==> config.mk <==
export PLATFORM = ihp-sg13g2
export DESIGN_NAME = mem_slot_arbiter
export DESIGN_NICKNAME = d
export VERILOG_FILES = /design/src/rtl/pcw_mem_pkg.sv /design/src/rtl/mem_slot_arbiter_rr_pick.sv /design/src/rtl/mem_slot_arbiter.sv
export SDC_FILE = /design/constraint.sdc
export NUM_CORES = 1
export LEC_CHECK = 0
export BUFFER_PORTS_ARGS = -buffer_cell sg13g2_buf_2
export CORE_UTILIZATION = 40
export CTS_CLUSTER_SIZE = 5
export DETAILED_ROUTE_END_ITERATION = 8
export PLACE_DENSITY_LB_ADDON = 0.1
export SLEW_MARGIN = 20
export SYNTH_ARGS = -nofsm -noshare
export SYNTH_HDL_FRONTEND = slang
export SYNTH_HIERARCHICAL = 1
export SYNTH_SLANG_ARGS = --single-unit
==> constraint.sdc <==
create_clock -name clk -period 1.6 [get_ports clk]
set_input_delay 0.16 -clock clk [delete_from_list [all_inputs] [get_ports clk]]
set_output_delay 0.16 -clock clk [all_outputs]
set_load 0.05 [all_outputs]
==> src/rtl/pcw_mem_pkg.sv <==
// Purpose : shared types and constants for the SDRAM slot arbiter.
// Latency : n/a (types and constants only).
// Backpr. : n/a.
//
// Contents: state_t (arbiter FSM states), requester index constants,
//           requester index width for the default three-requester build.
package pcw_mem_pkg;

    typedef enum logic [1:0] {
        IDLE  = 2'd0,
        ISSUE = 2'd1,
        WAIT  = 2'd2,
        DONE  = 2'd3
    } state_t;

    localparam int REQ_CPU = 0;
    localparam int REQ_VID = 1;
    localparam int REQ_FDC = 2;

    localparam int NUM_REQ_DEF = 3;
    localparam int REQ_IDX_W   = $clog2(NUM_REQ_DEF);

endpackage

==> src/rtl/mem_slot_arbiter_rr_pick.sv <==
// Purpose : combinational winner select: urgent requesters first (lowest index),
//           otherwise round-robin starting just after last_grant.
// Latency : combinational, 0 clk.  Backpr.: none, pure function of its inputs.
//
// Ports: req/prio  per-requester request and urgent flags
//        last_grant index granted most recently (round-robin pointer)
//        valid      any request present;  grant  winning index (0 when !valid)
module rr_pick #(
    parameter int NUM_REQ = 3,
    parameter int IW      = 2
) (
    input  logic [NUM_REQ-1:0] req,
    input  logic [NUM_REQ-1:0] prio,
    input  logic [IW-1:0]      last_grant,
    output logic               valid,
    output logic [IW-1:0]      grant
);

    logic          found;
    logic [IW-1:0] idx;

    always_comb begin
        valid = |req;
        grant = '0;
        found = 1'b0;
        idx   = last_grant;

        // Urgent pass: lowest index among req & prio.
        for (int i = 0; i < NUM_REQ; i++) begin
            if (!found && req[i] && prio[i]) begin
                grant = IW'(i);
                found = 1'b1;
            end
        end

        // Round-robin pass. The wrap is explicit so NUM_REQ need not be a
        // power of two; >= also recovers from an out-of-range pointer.
        for (int k = 0; k < NUM_REQ; k++) begin
            idx = (idx >= IW'(NUM_REQ - 1)) ? '0 : idx + IW'(1);
            if (!found && req[idx]) begin
                grant = idx;
                found = 1'b1;
            end
        end
    end

endmodule

==> src/rtl/mem_slot_arbiter.sv <==
// Purpose : shares one SDRAM port between CPU, video and FDC DMA; one grant per slot strobe.
// Latency : strobe at T -> mem_req at T+1 -> mem_done at T+k -> ack/rdata at T+k+1.
// Backpr. : requesters hold req until ack; strobes arriving while busy are dropped (overrun if in WAIT).
//
// Ports: clk, reset (async, active-high); slot_stb slot start pulse;
//        req/prio/we/addr/wdata per-requester command (addr/wdata packed, requester i at [i*W +: W]);
//        ack one-hot completion pulse, rdata read data valid with ack;
//        mem_req/mem_we/mem_addr/mem_wdata command to SDRAM controller, mem_done/mem_rdata its reply;
//        overrun sticky flag: slot strobe seen while waiting on the controller.
module mem_slot_arbiter import pcw_mem_pkg::*; #(
    parameter int NUM_REQ = 3,
    parameter int AW      = 21,
    parameter int DW      = 8
) (
    input  logic                  clk,
    input  logic                  reset,
    input  logic                  slot_stb,
    input  logic [NUM_REQ-1:0]    req,
    input  logic [NUM_REQ-1:0]    prio,
    input  logic [NUM_REQ-1:0]    we,
    input  logic [NUM_REQ*AW-1:0] addr,
    input  logic [NUM_REQ*DW-1:0] wdata,
    output logic [NUM_REQ-1:0]    ack,
    output logic [DW-1:0]         rdata,
    output logic                  mem_req,
    output logic                  mem_we,
    output logic [AW-1:0]         mem_addr,
    output logic [DW-1:0]         mem_wdata,
    input  logic                  mem_done,
    input  logic [DW-1:0]         mem_rdata,
    output logic                  overrun
);

    localparam int IW = (NUM_REQ > 1) ? $clog2(NUM_REQ) : 1;

    state_t        state;
    state_t        state_nxt;
    logic [IW-1:0] last_grant;
    logic [IW-1:0] grant_q;
    logic [IW-1:0] pick_idx;
    logic          pick_vld;
    logic          start;

    rr_pick #(
        .NUM_REQ (NUM_REQ),
        .IW      (IW)
    ) u_pick (
        .req        (req),
        .prio       (prio),
        .last_grant (last_grant),
        .valid      (pick_vld),
        .grant      (pick_idx)
    );

    // A slot is only taken when idle; strobes in any other state are lost.
    assign start = (state == IDLE) && slot_stb && pick_vld;

    always_ff @(posedge clk or posedge reset) begin
        if (reset) begin
            state <= IDLE;
        end else begin
            state <= state_nxt;
        end
    end

    always_comb begin
        state_nxt = state;
        mem_req   = 1'b0;
        ack       = '0;
        case (state)
            IDLE: begin
                if (start) begin
                    state_nxt = ISSUE;
                end
            end
            ISSUE: begin
                // mem_done here is ignored: the controller cannot finish in the command cycle.
                mem_req   = 1'b1;
                state_nxt = WAIT;
            end
            WAIT: begin
                if (mem_done) begin
                    state_nxt = DONE;
                end
            end
            DONE: begin
                for (int i = 0; i < NUM_REQ; i++) begin
                    ack[i] = (grant_q == IW'(i));
                end
                state_nxt = IDLE;
            end
            default: begin
                state_nxt = IDLE;
            end
        endcase
    end

    // Command is latched from the winner when the slot is taken, so requester
    // inputs may change freely while the access is in flight.
    always_ff @(posedge clk or posedge reset) begin
        if (reset) begin
            grant_q    <= '0;
            last_grant <= IW'(NUM_REQ - 1);
            mem_we     <= 1'b0;
            mem_addr   <= '0;
            mem_wdata  <= '0;
            rdata      <= '0;
            overrun    <= 1'b0;
        end else begin
            if (start) begin
                grant_q   <= pick_idx;
                mem_we    <= we[pick_idx];
                mem_addr  <= addr[pick_idx*AW +: AW];
                mem_wdata <= wdata[pick_idx*DW +: DW];
            end
            if ((state == WAIT) && mem_done) begin
                rdata <= mem_rdata;
            end
            if (state == DONE) begin
                // Pointer only moves once the access has really completed.
                last_grant <= grant_q;
                mem_we     <= 1'b0;
            end
            if ((state == WAIT) && slot_stb) begin
                overrun <= 1'b1;
            end
        end
    end

endmodule
## Word level (Yosys, flattened, before mapping)

Index checks and enable logic that the tools add are counted.

- Input bits: 108
- Output and inout port bits: 43
- Register bits after elaboration: 45

- Reduce and logical (&&, ||, !) cells: 22
- Add/sub/neg operators: 3
- Multipliers: 1
- Equality and inequality tests: 7
- Magnitude comparators: 7
- Muxes and demuxes: 28
- Shift-type cells: 2

Operators with widths:

| cell | number |
|---|---|
| 63-bit by 8-bit indexed part select with 21-bit output | 1 |
| 24-bit by 6-bit indexed part select with 8-bit output | 1 |
| 2-bit 2-to-1 mux | 9 |
| 1-bit 2-to-1 mux | 13 |
| 1-bit logical AND | 12 |
| 2-bit by 3-bit < comparator with 1-bit output (second input constant) | 4 |
| 1-bit binary-select mux with 2-bit select | 4 |
| 2-bit one-hot mux with 4 select lines | 1 |
| 2-bit by 5-bit multiplier with 7-bit output (second input constant) | 1 |
| 2-bit by 1-bit adder with 2-bit output (second input constant) | 3 |
| 2-bit equality test (second input constant) | 3 |
| 2-bit greater-or-equal comparator (second input constant) | 3 |
| 1-bit zero test | 5 |
| 2-bit by 1-bit equality test with 1-bit output (second input constant) | 2 |
| 2-bit zero test | 2 |
| 2-bit != test (second input constant) | 2 |
| 3-bit 2-to-1 mux | 1 |
| 3-bit OR reduction | 1 |
| 2-bit AND reduction | 1 |
| 2-bit nonzero test | 1 |

## Longest topological paths before layout

Gate-level depths: netlist of the first run.

- Depth after elaboration: 23
- Depth in mapped cells: 10
- Depth with buffers taken out: 8

## By module

The synthesis of the first run kept the hierarchy.

By module, submodules not included:

| module | instances | sequential area each (µm²) | area an instance (µm²) | cells each |
|---|---|---|---|---|
| mem_slot_arbiter | 1 | 2204.5 | 4668.5 | 209 |
| rr_pick | 1 | 0.0 | 154.2 | 17 |

## Least setup slack after synthesis of the first run

Ideal clock, no wire load.

- Path kind: flip-flop to flip-flop
- Start point: register last_grant[1]
- End point: register mem_addr[12]
- Period minus slack after synthesis: 1.248 ns
- Stages on the path, launching flop included: 11
- Library setup time: 0.124 ns
- Slack: 0.352 ns
- Buffers on the path: 2
- Arrival time: 1.123 ns
- Cells stage by stage: dfrbpq_1 > inv_1 > a21oi_1 > a21oi_1 > or2_1 > a21oi_2 > buf_4 > buf_4 > mux2_1 > mux2_1 > mux2_2

- Word-level cells in the longest chain between the ends: 14

RTL lines:

| item | RTL line | RTL |
|---|---|---|
| start: declaration | mem_slot_arbiter.sv:38 | `logic [IW-1:0] last_grant;` |
| start signal: assignment | mem_slot_arbiter.sv:103 | `last_grant <= IW'(NUM_REQ - 1);` |
| start signal: assignment | mem_slot_arbiter.sv:121 | `last_grant <= grant_q;` |
| 2-bit by 1-bit adder with 2-bit output or 2-bit greater-or-equal comparator (tied branches) | mem_slot_arbiter_rr_pick.sv:39 | `idx = (idx >= IW'(NUM_REQ - 1)) ? '0 : idx + IW'(1);` |
| 2-bit 2-to-1 mux * | mem_slot_arbiter_rr_pick.sv:39 |  |
| branches (longest 9 deep; another with 2-bit by 1-bit adder with 2-bit output) | - |  |
| 2-bit 2-to-1 mux * | mem_slot_arbiter_rr_pick.sv:40 | `if (!found && req[idx]) begin` |
| via pick_idx[0] | mem_slot_arbiter.sv:40 | `logic [IW-1:0] pick_idx;` |
| 2-bit by 5-bit multiplier with 7-bit output * | mem_slot_arbiter.sv:113 | `mem_addr <= addr[pick_idx*AW +: AW];` |
| 63-bit by 8-bit indexed part select with 21-bit output * | mem_slot_arbiter.sv:113 |  |
| end signal: assignment | mem_slot_arbiter.sv:113 |  |
| end: declaration | mem_slot_arbiter.sv:27 | `output logic [AW-1:0] mem_addr,` |

Mark *: on every way through the listed nets, which the timed path passes. The select of a mux whose other input is x is not followed.
A chain may end at the register's enable or synchronous reset.

## Final worst setup path of the first run

- Start point: register last_grant[0]
- End point: register mem_addr[0]

Same word-level chain as after synthesis.

==> results of run 1 <==
-- cell type report --
class,count,share of cell area [%]
sequential,45,34.31
inverter,5,0.4236
multi-input combinational,161,37.36
clock buffer,9,2.033
clock inverter,3,0.2542
timing repair buffer,184,25.61
-- cells in the mapped netlist --
| library cell | instances |
|---|---|
| sg13g2_a21o_1 | 2 |
| sg13g2_a21oi_1 | 3 |
| sg13g2_a21oi_2 | 1 |
| sg13g2_a22oi_1 | 1 |
| sg13g2_and2_1 | 2 |
| sg13g2_buf_1 | 6 |
| sg13g2_buf_2 | 2 |
| sg13g2_buf_4 | 4 |
| sg13g2_buf_8 | 3 |
| sg13g2_dfrbpq_1 | 45 |
| sg13g2_inv_1 | 5 |
| sg13g2_mux2_1 | 98 |
| sg13g2_mux2_2 | 3 |
| sg13g2_nand2_1 | 4 |
| sg13g2_nand2_2 | 1 |
| sg13g2_nand2b_1 | 2 |
| sg13g2_nor2_1 | 1 |
| sg13g2_nor2b_1 | 34 |
| sg13g2_nor3_1 | 2 |
| sg13g2_nor3_2 | 1 |
| sg13g2_o21ai_1 | 3 |
| sg13g2_or2_1 | 2 |
| sg13g2_or3_1 | 1 |
-- stage by stage --
step,cells,instance area [sq um]
6_report,407,6425
5_1_grt,407,6425
2_1_floorplan,226,4823
4_1_cts,407,6425
3_5_place_dp,395,6278
3_3_place_gp,395,6278
-- power groups by stage --
stage                     Clock [mW]  Combinational, mW  Sequential, mW
after floorplan                    0              0.858            3.22
after global placement             0               2.21            2.48
after detailed placement           0               2.22            2.49
after CTS                      0.487               2.22            2.47
after global routing           0.527               2.32            2.52
final                          0.467               2.19            2.46
-- worst max-delay path: cells and delay by family (launching register included) --
kind | cells | cell delay [ns]
AO/OA/AOI/OAI | 2 | 0.20
buffers and inverters | 2 | 0.28
flip-flops | 1 | 0.21
multiplexers | 3 | 0.44
AND/OR/NAND/NOR | 2 | 0.18
-- sequential cells by signal (all words and copies together), names as in the netlist --
signal and count:
grant_q 2, last_grant 2, mem_wdata 8, mem_we 1
overrun 1, state 2, rdata 8, mem_addr 21
-- metal layers --
metal,routed length (um),share of wire [%],vias to the layer above
Metal4,87,0.78,0
Metal1,-,-,1185
Metal2,6091,55,940
Metal3,4974,45,16
Metal5,0,0,-
-- cells by family (layout without fill, tap and decap cells) --
| family | count (synthesis) | after routing |
|---|---|---|
| flops | 45 | 45 |
| mux | 101 | 101 |
| simple gates | 50 | 50 |
| compound gates | 10 | 10 |
| buf+inv | 20 | 201 |
-- path summary, 6_finish.rpt --
kind                               startpoint           to  slack (ns)  cells past startpoint
worst max register to register  last_grant[0]  mem_addr[0]        0.18                      9
max in group asynchronous               reset  mem_addr[5]        0.89                      4
min in group asynchronous               reset     rdata[2]        0.31                      2
worst min-delay path                 mem_done     state[0]        0.12                      3
worst min register to register        overrun      overrun        0.29                      1
worst max-delay path            last_grant[0]  mem_addr[0]        0.18                      9
==> out/qor.txt, run 1 <==
=====================================================================================
First-pass GRT wire length .............................................     16940 um
Hold buffer count at cts ...............................................            0
Biggest area consumer among synthesized cells .......................... sg13g2_dfrbpq_1
Die outline height .....................................................     144.8 um
Max-fanout violation count .............................................            0
Leftover overflow at the end of global routing .........................            0
Inserted Clock Buffers .................................................            9
Top Usage Layer GRT ....................................................       Metal2
Internal Dissipation ...................................................     3.402 mW
CP Capture Type ........................................................         flop
Share of the synthesized area in the top cell type .....................       45.71%
Clock Tree Buf Depth ...................................................            2
Clock network latency to the later pin of the worst-skew pair ..........      0.23 ns
Die area ...............................................................  20970 sq um
Critical Path Source Type ..............................................         flop
FF+latch area ..........................................................   2205 sq um
Fill cell total of the finished layout .................................          652
Critical path type .....................................................      reg2reg
Final-layout setup total negative slack ................................         0 ns
Max-cap violations .....................................................            0
Per-cell via count in the routed design ................................        5.260
Initial antenna violation count ........................................            0
Max FO, Critical Path ..................................................            8
Cell count after synthesis .............................................          226
Chip width .............................................................     144.8 um
Final count of negative-setup-slack endpoints ..........................            0
Worst path required time ...............................................      1.71 ns
Cells taking the most area after synthesis ............................. sg13g2_dfrbpq_1 46%, sg13g2_mux2_1 37%, sg13g2_nor2b_1 6.4%, sg13g2_buf_8 1.5%, sg13g2_mux2_2 1.2%
Worst Setup Slack post-DPL .............................................    0.1612 ns
I/O pins ...............................................................          151
Tightest slew margin relative to the limit .............................       88.99%
HPWL after detailed placement ..........................................      9367 um
Number of tap cells inserted ...........................................            0
Cell with the largest stage delay on the worst path .................... sg13g2_dfrbpq_1
Via count ..............................................................         2141
Gpl congestion .........................................................       0.5534
Final Total Pwr ........................................................     5.119 mW
Antenna-violating nets left ............................................            0
Proportion of total power due to net switching .........................       33.54%
Main combinational cell family by area after synthesis ................. multiplexers
Post-layout worst setup margin .........................................    0.1804 ns
Net count of the mapped netlist ........................................          334
Worst Path Arrival .....................................................      1.53 ns
Cell area after synthesis ..............................................   4823 sq um
Post-Synthesis Mean Instance Area ......................................  21.34 sq um
Remaining routing DRC violations .......................................            0
Library cell appearing most often on the critical path ................. sg13g2_mux2_1
GR Layer Usage Metal2 ..................................................       18.46%
Multi-input combinational cell area ....................................   2400 sq um
Slew Viols, Final ......................................................            0
Fin nets ...............................................................          514
Total global routing track utilization .................................       7.294%
Total Wirelength .......................................................     11150 um
Cell breakdown of the critical path .................................... nor2b_1 -> o21ai_1 -> nand2b_1 -> a21oi_2 -> buf_8 -> buf_1 -> mux2_1 -> mux2_1 -> mux2_1
Sequential element share of the synthesized area .......................       45.71%
Class of the worst hold path ...........................................       in2reg
Yosys cell types .......................................................           23
Max Clk Rate ...........................................................    704.4 MHz
Gates resized, CTS repair ..............................................            0
Worst IR drop on VDD ...................................................   0.008796 V
Number of global-route vias before repair ..............................         2470
Switching power ........................................................     1.717 mW
Number of sinks on the clock net .......................................           45
Setup repair after global routing missed its margin ....................        false
Site row count .........................................................           28
Relative contribution of sequential cells to total power ...............        48.1%
Cell chosen for the clock root ......................................... sg13g2_buf_4
Largest net degree at the start of global routing ......................            9
Simple-gate area share of the yosys netlist ............................       9.481%
Initial Util ...........................................................       41.64%
Grt Metal4 use .........................................................           0%
H-tree levels ..........................................................            3
Post-synthesis compound-gate area fraction .............................       2.181%
Commonest non-fill, non-tap cells in the layout ........................ 158 x sg13g2_buf_2, 98 x sg13g2_mux2_1, 45 x sg13g2_dfrbpq_1, 34 x sg13g2_nor2b_1, 24 x sg13g2_buf_1
Hold slack .............................................................    0.1191 ns
Result of the run ......................................................    completed
Clock tree skew after final layout .....................................  0.005261 ns
P per Cell Area ........................................................ 796.7 nW/um^2
Min cycle time layout ..................................................     1.420 ns
Number of DRC markers in iteration 0 ...................................           80
Combinational cell fraction of total power .............................        42.8%
Antenna diode instance count ...........................................            0
Most frequent standard cell in the layout excluding fill and tap cells . sg13g2_buf_2
Count of buffers added by post-CTS timing repair for setup .............            0
Area share of xor/xnor cells in the synthesized design .................           0%
Maximum cell stage delay along the critical path .......................      0.21 ns
Relative contribution of the clock network to total power ..............         9.1%
Clock slew at reported path FFs ........................................      0.05 ns
Count of port buffers added during placement ...........................          150
Total of flip-flops plus latches after synthesis .......................           45
Core utilization of the finished layout ................................       55.47%
Leakage power ..........................................................     363.2 nW
Post-detailed-route wirelength per cell ................................     27.40 um
Total core area ........................................................  11580 sq um
Slew at the pin closest to its max-slew limit ..........................    0.2761 ns
Final period utilization ...............................................       88.72%
TritonCTS clock tree ...................................................        built
Final number of hold-violating endpoints ...............................            0
Yosys Warn Count .......................................................            4
GR Util Metal3 .........................................................       11.55%
First drt pass iteration count .........................................            4
Layout cell share with drive strength beyond 1 .........................       43.00%
Area Overhead vs Synth .................................................       33.22%
Mux contribution to synthesized area ...................................       38.11%
=====================================================================================
(Power assumes the default switching activity.)
==> inputs of run 2 (changes only) <==
==> constraint.sdc (replaced) <==
create_clock -name clk -period 1.6 [get_ports clk]
set_input_delay 0.08 -clock clk [delete_from_list [all_inputs] [get_ports clk]]
set_output_delay 0.08 -clock clk [all_outputs]
set_load 0.05 [all_outputs]
==> run 2 against run 1 <==
Hold slack worse by 0.082 ns. Largest power group unchanged. Combinational power hardly changed. Critical path type unchanged. Utilization is 0.25 points higher.
==> out/qor.txt, run 2 (synthesis gave the netlist of run 1 again) <==
=====================================================================================
Number of DRC markers in iteration 0 ...................................           61   was 80
Post-layout worst setup margin .........................................    0.1365 ns   was 0.1804 ns
Max Clk Rate ...........................................................    683.3 MHz   was 704.4 MHz
Commonest non-fill, non-tap cells in the layout ........................ 156 x sg13g2_buf_2, 98 x sg13g2_mux2_1, 45 x sg13g2_dfrbpq_1, 34 x sg13g2_nor2b_1, 22 x sg13g2_buf_1   was 158 x sg13g2_buf_2, 98 x sg13g2_mux2_1, 45 x sg13g2_dfrbpq_1, 34 x sg13g2_nor2b_1, 24 x sg13g2_buf_1
Post-layout instance count excluding filler cells ......................          406   was 407
Worst R2R Path Depth ...................................................           10   was 9
Remaining routing DRC violations .......................................            0   unchanged
Max FFs per register ...................................................           21   unchanged
HPWL after detailed placement ..........................................      9517 um   was 9367 um
Per-cell via count in the routed design ................................        5.325   was 5.260
Total global routing track utilization .................................       7.336%   was 7.294%
Antenna-violating nets left ............................................            0   unchanged
Total buffers and inverters traversed by the critical path .............            3   was 2
Clock network latency to the later pin of the worst-skew pair ..........      0.23 ns   about the same
Initial Util ...........................................................       41.64%   unchanged
Top register by number of flip-flops ...................................     mem_addr   unchanged
GR Util Metal3 .........................................................       11.90%   was 11.55%
Placed Instances .......................................................          394   was 395
Cell breakdown of the critical path .................................... inv_1 -> a21oi_1 -> a21oi_1 -> or2_1 -> a21oi_2 -> buf_2 -> buf_1 -> mux2_1 -> mux2_1 -> mux2_1   was nor2b_1 -> o21ai_1 -> nand2b_1 -> a21oi_2 -> buf_8 -> buf_1 -> mux2_1 -> mux2_1 -> mux2_1
Final-layout setup total negative slack ................................         0 ns   unchanged
Slew at the pin closest to its max-slew limit ..........................    0.2422 ns   was 0.2761 ns
Antenna diode instance count ...........................................            0   unchanged
Max-fanout violation count .............................................            0   unchanged
Top Usage Layer GRT ....................................................       Metal2   unchanged
Final period utilization ...............................................       91.47%   was 88.72%
Critical Path Source Type ..............................................         flop   unchanged
Hold buffer count at cts ...............................................            0   unchanged
Cell chosen for the clock root ......................................... sg13g2_buf_4   unchanged
First drt pass iteration count .........................................            4   unchanged
Reg-to-reg endpoint .................................................... mem_addr[19]   was mem_addr[0]
Min cycle time layout ..................................................     1.463 ns   was 1.420 ns
CP Capture Type ........................................................         flop   unchanged
Max FO, Critical Path ..................................................            7   was 8
Setup repair after global routing missed its margin ....................         true   was false
Total Wirelength .......................................................     11250 um   was 11150 um
Die outline height .....................................................     144.8 um   unchanged
Max-cap violations .....................................................            0   unchanged
Grt Metal4 use .........................................................      0.1309%   was 0%
I/O pins ...............................................................          151   unchanged
Slew Viols, Final ......................................................            0   unchanged
Core utilization of the finished layout ................................       55.72%   was 55.47%
H-tree levels ..........................................................            3   unchanged
Final number of hold-violating endpoints ...............................            0   unchanged
Startpoint of the worst setup timing path .............................. last_grant[1]   was last_grant[0]
Count of port buffers added during placement ...........................          150   unchanged
Gates resized, CTS repair ..............................................            0   unchanged
Worst Path Arrival .....................................................      1.58 ns   was 1.53 ns
Clock tree skew after final layout .....................................  0.004419 ns   was 0.005261 ns
Initial antenna violation count ........................................            0   unchanged
Count of buffers added by post-CTS timing repair for setup .............            0   unchanged
End point of the critical path ......................................... mem_addr[19]   was mem_addr[0]
Levels on crit path ....................................................           10   was 9
Area Overhead vs Synth .................................................       33.82%   was 33.22%
Total core area ........................................................  11580 sq um   unchanged
First-pass GRT wire length .............................................     16970 um   was 16940 um
Via count ..............................................................         2162   was 2141
Tightest slew margin relative to the limit .............................       90.34%   was 88.99%
Site row count .........................................................           28   unchanged
Final count of negative-setup-slack endpoints ..........................            0   unchanged
P per Cell Area ........................................................ 796.5 nW/um^2   was 796.7 nW/um^2
Layout cell share with drive strength beyond 1 .........................       43.35%   was 43.00%
Post-detailed-route wirelength per cell ................................     27.70 um   was 27.40 um
Fin nets ...............................................................          513   was 514
Clock slew at reported path FFs ........................................      0.05 ns   about the same
Dominant delay contributor by cell family on the critical path ......... multiplexers   unchanged
Die area ...............................................................  20970 sq um   unchanged
R2r setup slk ..........................................................      0.14 ns   was 0.18 ns
Number of global-route vias before repair ..............................         2512   was 2470
Cell with the largest stage delay on the worst path .................... sg13g2_dfrbpq_1   unchanged
GR Layer Usage Metal2 ..................................................       18.07%   was 18.46%
Leftover overflow at the end of global routing .........................            0   unchanged
Inserted Clock Buffers .................................................            9   unchanged
Fill cell total of the finished layout .................................          679   was 652
Clock Tree Buf Depth ...................................................            2   unchanged
Number of sinks on the clock net .......................................           45   unchanged
TritonCTS clock tree ...................................................        built   unchanged
Critical path type .....................................................      reg2reg   unchanged
Library cell appearing most often on the critical path ................. sg13g2_mux2_1   unchanged
Number of tap cells inserted ...........................................            0   unchanged
Most frequent standard cell in the layout excluding fill and tap cells . sg13g2_buf_2   unchanged
Class of the worst hold path ...........................................       in2reg   unchanged
Maximum cell stage delay along the critical path .......................      0.19 ns   was 0.21 ns
Largest net degree at the start of global routing ......................            9   unchanged
Worst Setup Slack post-DPL .............................................   0.03754 ns   was 0.1612 ns
Worst R2R Start ........................................................ last_grant[1]   was last_grant[0]
Leakage power ..........................................................     357.3 nW   was 363.2 nW
Gpl congestion .........................................................       0.5453   was 0.5534
Leading registers by flop count ........................................ mem_addr (21), mem_wdata (8), rdata (8)   unchanged
Worst IR drop on VDD ...................................................   0.006896 V   was 0.008796 V
Result of the run ......................................................    completed   unchanged
Chip width .............................................................     144.8 um   unchanged
Worst path required time ...............................................      1.71 ns   about the same
=====================================================================================
-- run 2: report_power, final --
group          internal [mW]  switching (mW)
sequential              2.27           0.187
clock                  0.212           0.251
combinational          0.927            1.29
-- run 2: worst reg2reg max path, delay by kind of cell, from the launching register on --
family,cells,stage delay [ns]
AO/OA/AOI/OAI,3,0.25
AND/OR/NAND/NOR,1,0.13
flip-flops,1,0.19
buffers and inverters,3,0.35
multiplexers,3,0.43
-- run 2: through the flow --
step                      cell area, sq um  hold slack [ns]  total power [mW]
after floorplan                       4823           0.2053             4.079
after global routing                  6454          0.01025             5.392
after global placement                6276           0.2725             4.700
after CTS                             6430          0.02619             5.189
after detailed placement              6283           0.2750             4.723
final                                 6454          0.03722             5.140
-- run 2: worst min-delay path by stage --
| stage | startpoint | end | slack [ns] | depth (start not counted) |
|---|---|---|---|---|
| after global routing | mem_rdata[1] | rdata[1] | 0.01 | 2 |
| final | mem_rdata[1] | rdata[1] | 0.04 | 2 |
| after CTS | mem_rdata[1] | rdata[1] | 0.03 | 2 |
| after global placement | mem_rdata[6] | rdata[6] | 0.27 | 2 |
| after floorplan | slot_stb | overrun | 0.21 | 1 |
| after detailed placement | mem_rdata[1] | rdata[1] | 0.27 | 2 |
-- run 2: final cells by class --
type                       count  area (sq um)  share of cell area [%]
inverter                       5         27.22                  0.4217
clock inverter                 3         16.33                  0.2530
sequential                    45          2205                   34.16
timing repair buffer         183          1675                   25.95
multi-input combinational    161          2400                   37.19
clock buffer                   9         130.6                   2.024
-- run 2: per-layer routing --
metal | wire length (um) | vias up
Metal5 | 0 | -
Metal1 | - | 1181
Metal2 | 5974 | 960
Metal4 | 167 | 0
Metal3 | 5103 | 21
==> inputs of run 3 (changes only) <==
--- a/config.mk
+++ b/config.mk
@@ -6,11 +6,12 @@
 export NUM_CORES = 1
 export LEC_CHECK = 0
 export BUFFER_PORTS_ARGS = -buffer_cell sg13g2_buf_2
-export CORE_UTILIZATION = 40
+export CELL_PAD_IN_SITES_DETAIL_PLACEMENT = 1
+export CELL_PAD_IN_SITES_GLOBAL_PLACEMENT = 2
+export CORE_UTILIZATION = 30
 export CTS_CLUSTER_SIZE = 5
 export DETAILED_ROUTE_END_ITERATION = 8
 export PLACE_DENSITY_LB_ADDON = 0.1
-export SLEW_MARGIN = 20
 export SYNTH_ARGS = -nofsm -noshare
 export SYNTH_HDL_FRONTEND = slang
 export SYNTH_HIERARCHICAL = 1
==> constraint.sdc (replaced) <==
create_clock -name clk -period 1.6 [get_ports clk]
set_input_delay 0.08 -clock clk [delete_from_list [all_inputs] [get_ports clk]]
set_output_delay 0.08 -clock clk [all_outputs]
set_load 0.02 [all_outputs]
==> run 3 against run 2 <==
Combinational power decreased by 24%. Register-to-register slack improved by 0.04 ns. Sequential power about the same. Highest routed layer unchanged. Utilization decreased by 15 points. Global-route usage decreased by 1.0 points. Cell area about the same.
==> out/qor.txt, run 3 (synthesis gave the netlist of run 1 again) <==
=====================================================================================
Result of the run ......................................................    completed   unchanged
Critical Path Source Type ..............................................         flop   unchanged
Antenna diode instance count ...........................................            0   unchanged
Antenna-violating nets left ............................................            0   unchanged
Number of tap cells inserted ...........................................            0   unchanged
Library cell appearing most often on the critical path ................. sg13g2_mux2_1   unchanged
Clock tree skew after final layout .....................................  0.007886 ns   was 0.004419 ns
Most frequent standard cell in the layout excluding fill and tap cells . sg13g2_buf_2   unchanged
Length of routed wiring on Metal2 ......................................      6874 um   was 5974 um
Clock slew at reported path FFs ........................................      0.05 ns   about the same
I/O pins ...............................................................          151   unchanged
Worst path required time ...............................................      1.72 ns   was 1.71 ns
Worst Path Arrival .....................................................      1.54 ns   was 1.58 ns
Hold buffer count at cts ...............................................            0   unchanged
Maximum cell stage delay along the critical path .......................      0.21 ns   was 0.19 ns
Slew Viols, Final ......................................................            0   unchanged
Detail Route Metal3 WL .................................................      5446 um   was 5103 um
Initial Util ...........................................................       30.63%   was 41.64%
Cell breakdown of the critical path .................................... inv_1 -> a21oi_1 -> a21oi_1 -> or2_1 -> a21oi_2 -> buf_8 -> buf_1 -> mux2_1 -> mux2_1 -> mux2_1   was inv_1 -> a21oi_1 -> a21oi_1 -> or2_1 -> a21oi_2 -> buf_2 -> buf_1 -> mux2_1 -> mux2_1 -> mux2_1
Clock network latency to the later pin of the worst-skew pair ..........      0.23 ns   about the same
Commonest non-fill, non-tap cells in the layout ........................ 158 x sg13g2_buf_2, 98 x sg13g2_mux2_1, 45 x sg13g2_dfrbpq_1, 34 x sg13g2_nor2b_1, 19 x sg13g2_buf_1   was 156 x sg13g2_buf_2, 98 x sg13g2_mux2_1, 45 x sg13g2_dfrbpq_1, 34 x sg13g2_nor2b_1, 22 x sg13g2_buf_1
Max-cap violations .....................................................            0   unchanged
Number of global-route vias before repair ..............................         2518   was 2512
Post-detailed-route wirelength per cell ................................     30.51 um   was 27.70 um
Cell chosen for the clock root ......................................... sg13g2_buf_4   unchanged
Worst IR drop on VDD ...................................................   0.008270 V   was 0.006896 V
P per Cell Area ........................................................ 715.9 nW/um^2   was 796.5 nW/um^2
Largest net degree at the start of global routing ......................            9   unchanged
Top register by number of flip-flops ...................................     mem_addr   unchanged
Gates resized, CTS repair ..............................................            0   unchanged
Max FO, Critical Path ..................................................            8   was 7
Min cycle time layout ..................................................     1.421 ns   was 1.463 ns
Fin nets ...............................................................          512   was 513
Remaining routing DRC violations .......................................            0   unchanged
Inserted Clock Buffers .................................................            9   unchanged
Setup repair after global routing missed its margin ....................        false   was true
Clock Tree Buf Depth ...................................................            2   unchanged
Initial antenna violation count ........................................            0   unchanged
First-pass GRT wire length .............................................     17800 um   was 16970 um
Leading registers by flop count ........................................ mem_addr (21), mem_wdata (8), rdata (8)   unchanged
Metal4 wire length .....................................................        36 um   was 167 um
Site row count .........................................................           33   was 28
Slew at the pin closest to its max-slew limit ..........................    0.3101 ns   was 0.2422 ns
Number of DRC markers in iteration 0 ...................................           73   was 61
Final Total Pwr ........................................................     4.618 mW   was 5.140 mW
Final period utilization ...............................................       88.79%   was 91.47%
Count of buffers added by post-CTS timing repair for setup .............            0   unchanged
CP Capture Type ........................................................         flop   unchanged
Critical path type .....................................................      reg2reg   unchanged
Total Wirelength .......................................................     12360 um   was 11250 um
Total global routing track utilization .................................       6.292%   was 7.336%
First drt pass iteration count .........................................            4   unchanged
Leftover overflow at the end of global routing .........................            0   unchanged
Gpl congestion .........................................................       0.5589   was 0.5453
Max-fanout violation count .............................................            0   unchanged
Die area ...............................................................  26180 sq um   was 20970 sq um
TritonCTS clock tree ...................................................        built   unchanged
Tightest slew margin relative to the limit .............................       87.63%   was 90.34%
Via count ..............................................................         2100   was 2162
Total core area ........................................................  15750 sq um   was 11580 sq um
HPWL after detailed placement ..........................................     10390 um   was 9517 um
Per-cell via count in the routed design ................................        5.185   was 5.325
Final-layout setup total negative slack ................................         0 ns   unchanged
Max FFs per register ...................................................           21   unchanged
Leakage power ..........................................................     587.6 nW   was 357.3 nW
Area Overhead vs Synth .................................................       33.75%   was 33.82%
Count of port buffers added during placement ...........................          150   unchanged
Final number of hold-violating endpoints ...............................            0   unchanged
Chip width .............................................................     161.8 um   was 144.8 um
H-tree levels ..........................................................            3   unchanged
Final count of negative-setup-slack endpoints ..........................            0   unchanged
Die outline height .....................................................     161.8 um   was 144.8 um
Cell with the largest stage delay on the worst path .................... sg13g2_mux2_1   was sg13g2_dfrbpq_1
Max Clk Rate ...........................................................    703.9 MHz   was 683.3 MHz
Layout cell share with drive strength beyond 1 .........................       43.95%   was 43.35%
Class of the worst hold path ...........................................       in2reg   unchanged
Number of sinks on the clock net .......................................           45   unchanged
=====================================================================================
==> run 3: through the flow <==
| step | hold slack (ns) | std cells | worst slack, ns | area [sq um] | utilization [%] |
|---|---|---|---|---|---|
| after floorplan | 0.2047 | 226 | 0.3534 | 4823 | - |
| after global placement | 0.2747 | 393 | 0.1862 | 6298 | 39.99 |
| after detailed placement | 0.2754 | 393 | 0.1677 | 6298 | 39.99 |
| after CTS | 0.02026 | 405 | 0.1553 | 6445 | 40.93 |
| after global routing | 0.002513 | 405 | 0.01094 | 6450 | 40.96 |
| final | 0.03383 | 405 | 0.1794 | 6450 | 40.96 |
==> run 3: final cells by class <==
cell class	instances	area (sq um)
clock buffer	9	130.6
clock inverter	3	16.33
fill	1100	9297
inverter	5	27.22
multi-input combinational	161	2400
sequential	45	2205
timing repair buffer	182	1671
==> run 3: critical path: cells and delay by family, from the launching register on <==
family,cells,cell delay [ns]
and+or+nand+nor,1,0.11
DFF,1,0.19
muxes,3,0.44
AOI/OAI and AO/OA,3,0.23
buffers and inverters,3,0.33
==> run 3: per-layer routing <==
layer,part of all wire (%),global-route usage [%]
Metal3,44,10.03
Metal2,56,15.79
Metal4,0.29,0
Metal5,0,0
==> run 3: worst paths after layout <==
path	slack (ns)	start	cells past startpoint	end
worst max-delay path	0.18	last_grant[1]	10	mem_wdata[0]
worst min-delay path	0.03	mem_rdata[7]	2	rdata[7]
max in group asynchronous	0.97	reset	4	mem_addr[11]
worst max register to register	0.18	last_grant[1]	10	mem_wdata[0]
worst min register to register	0.29	overrun	1	overrun
min in group asynchronous	0.17	reset	2	mem_addr[14]
==> run 3: power by group <==
group / total, mW / internal (mW) / switching [mW]
clock network: 0.467 / 0.213 / 0.254
logic: 1.69 / 0.919 / 0.771
registers: 2.46 / 2.27 / 0.190
total: 4.62 / 3.40 / 1.21
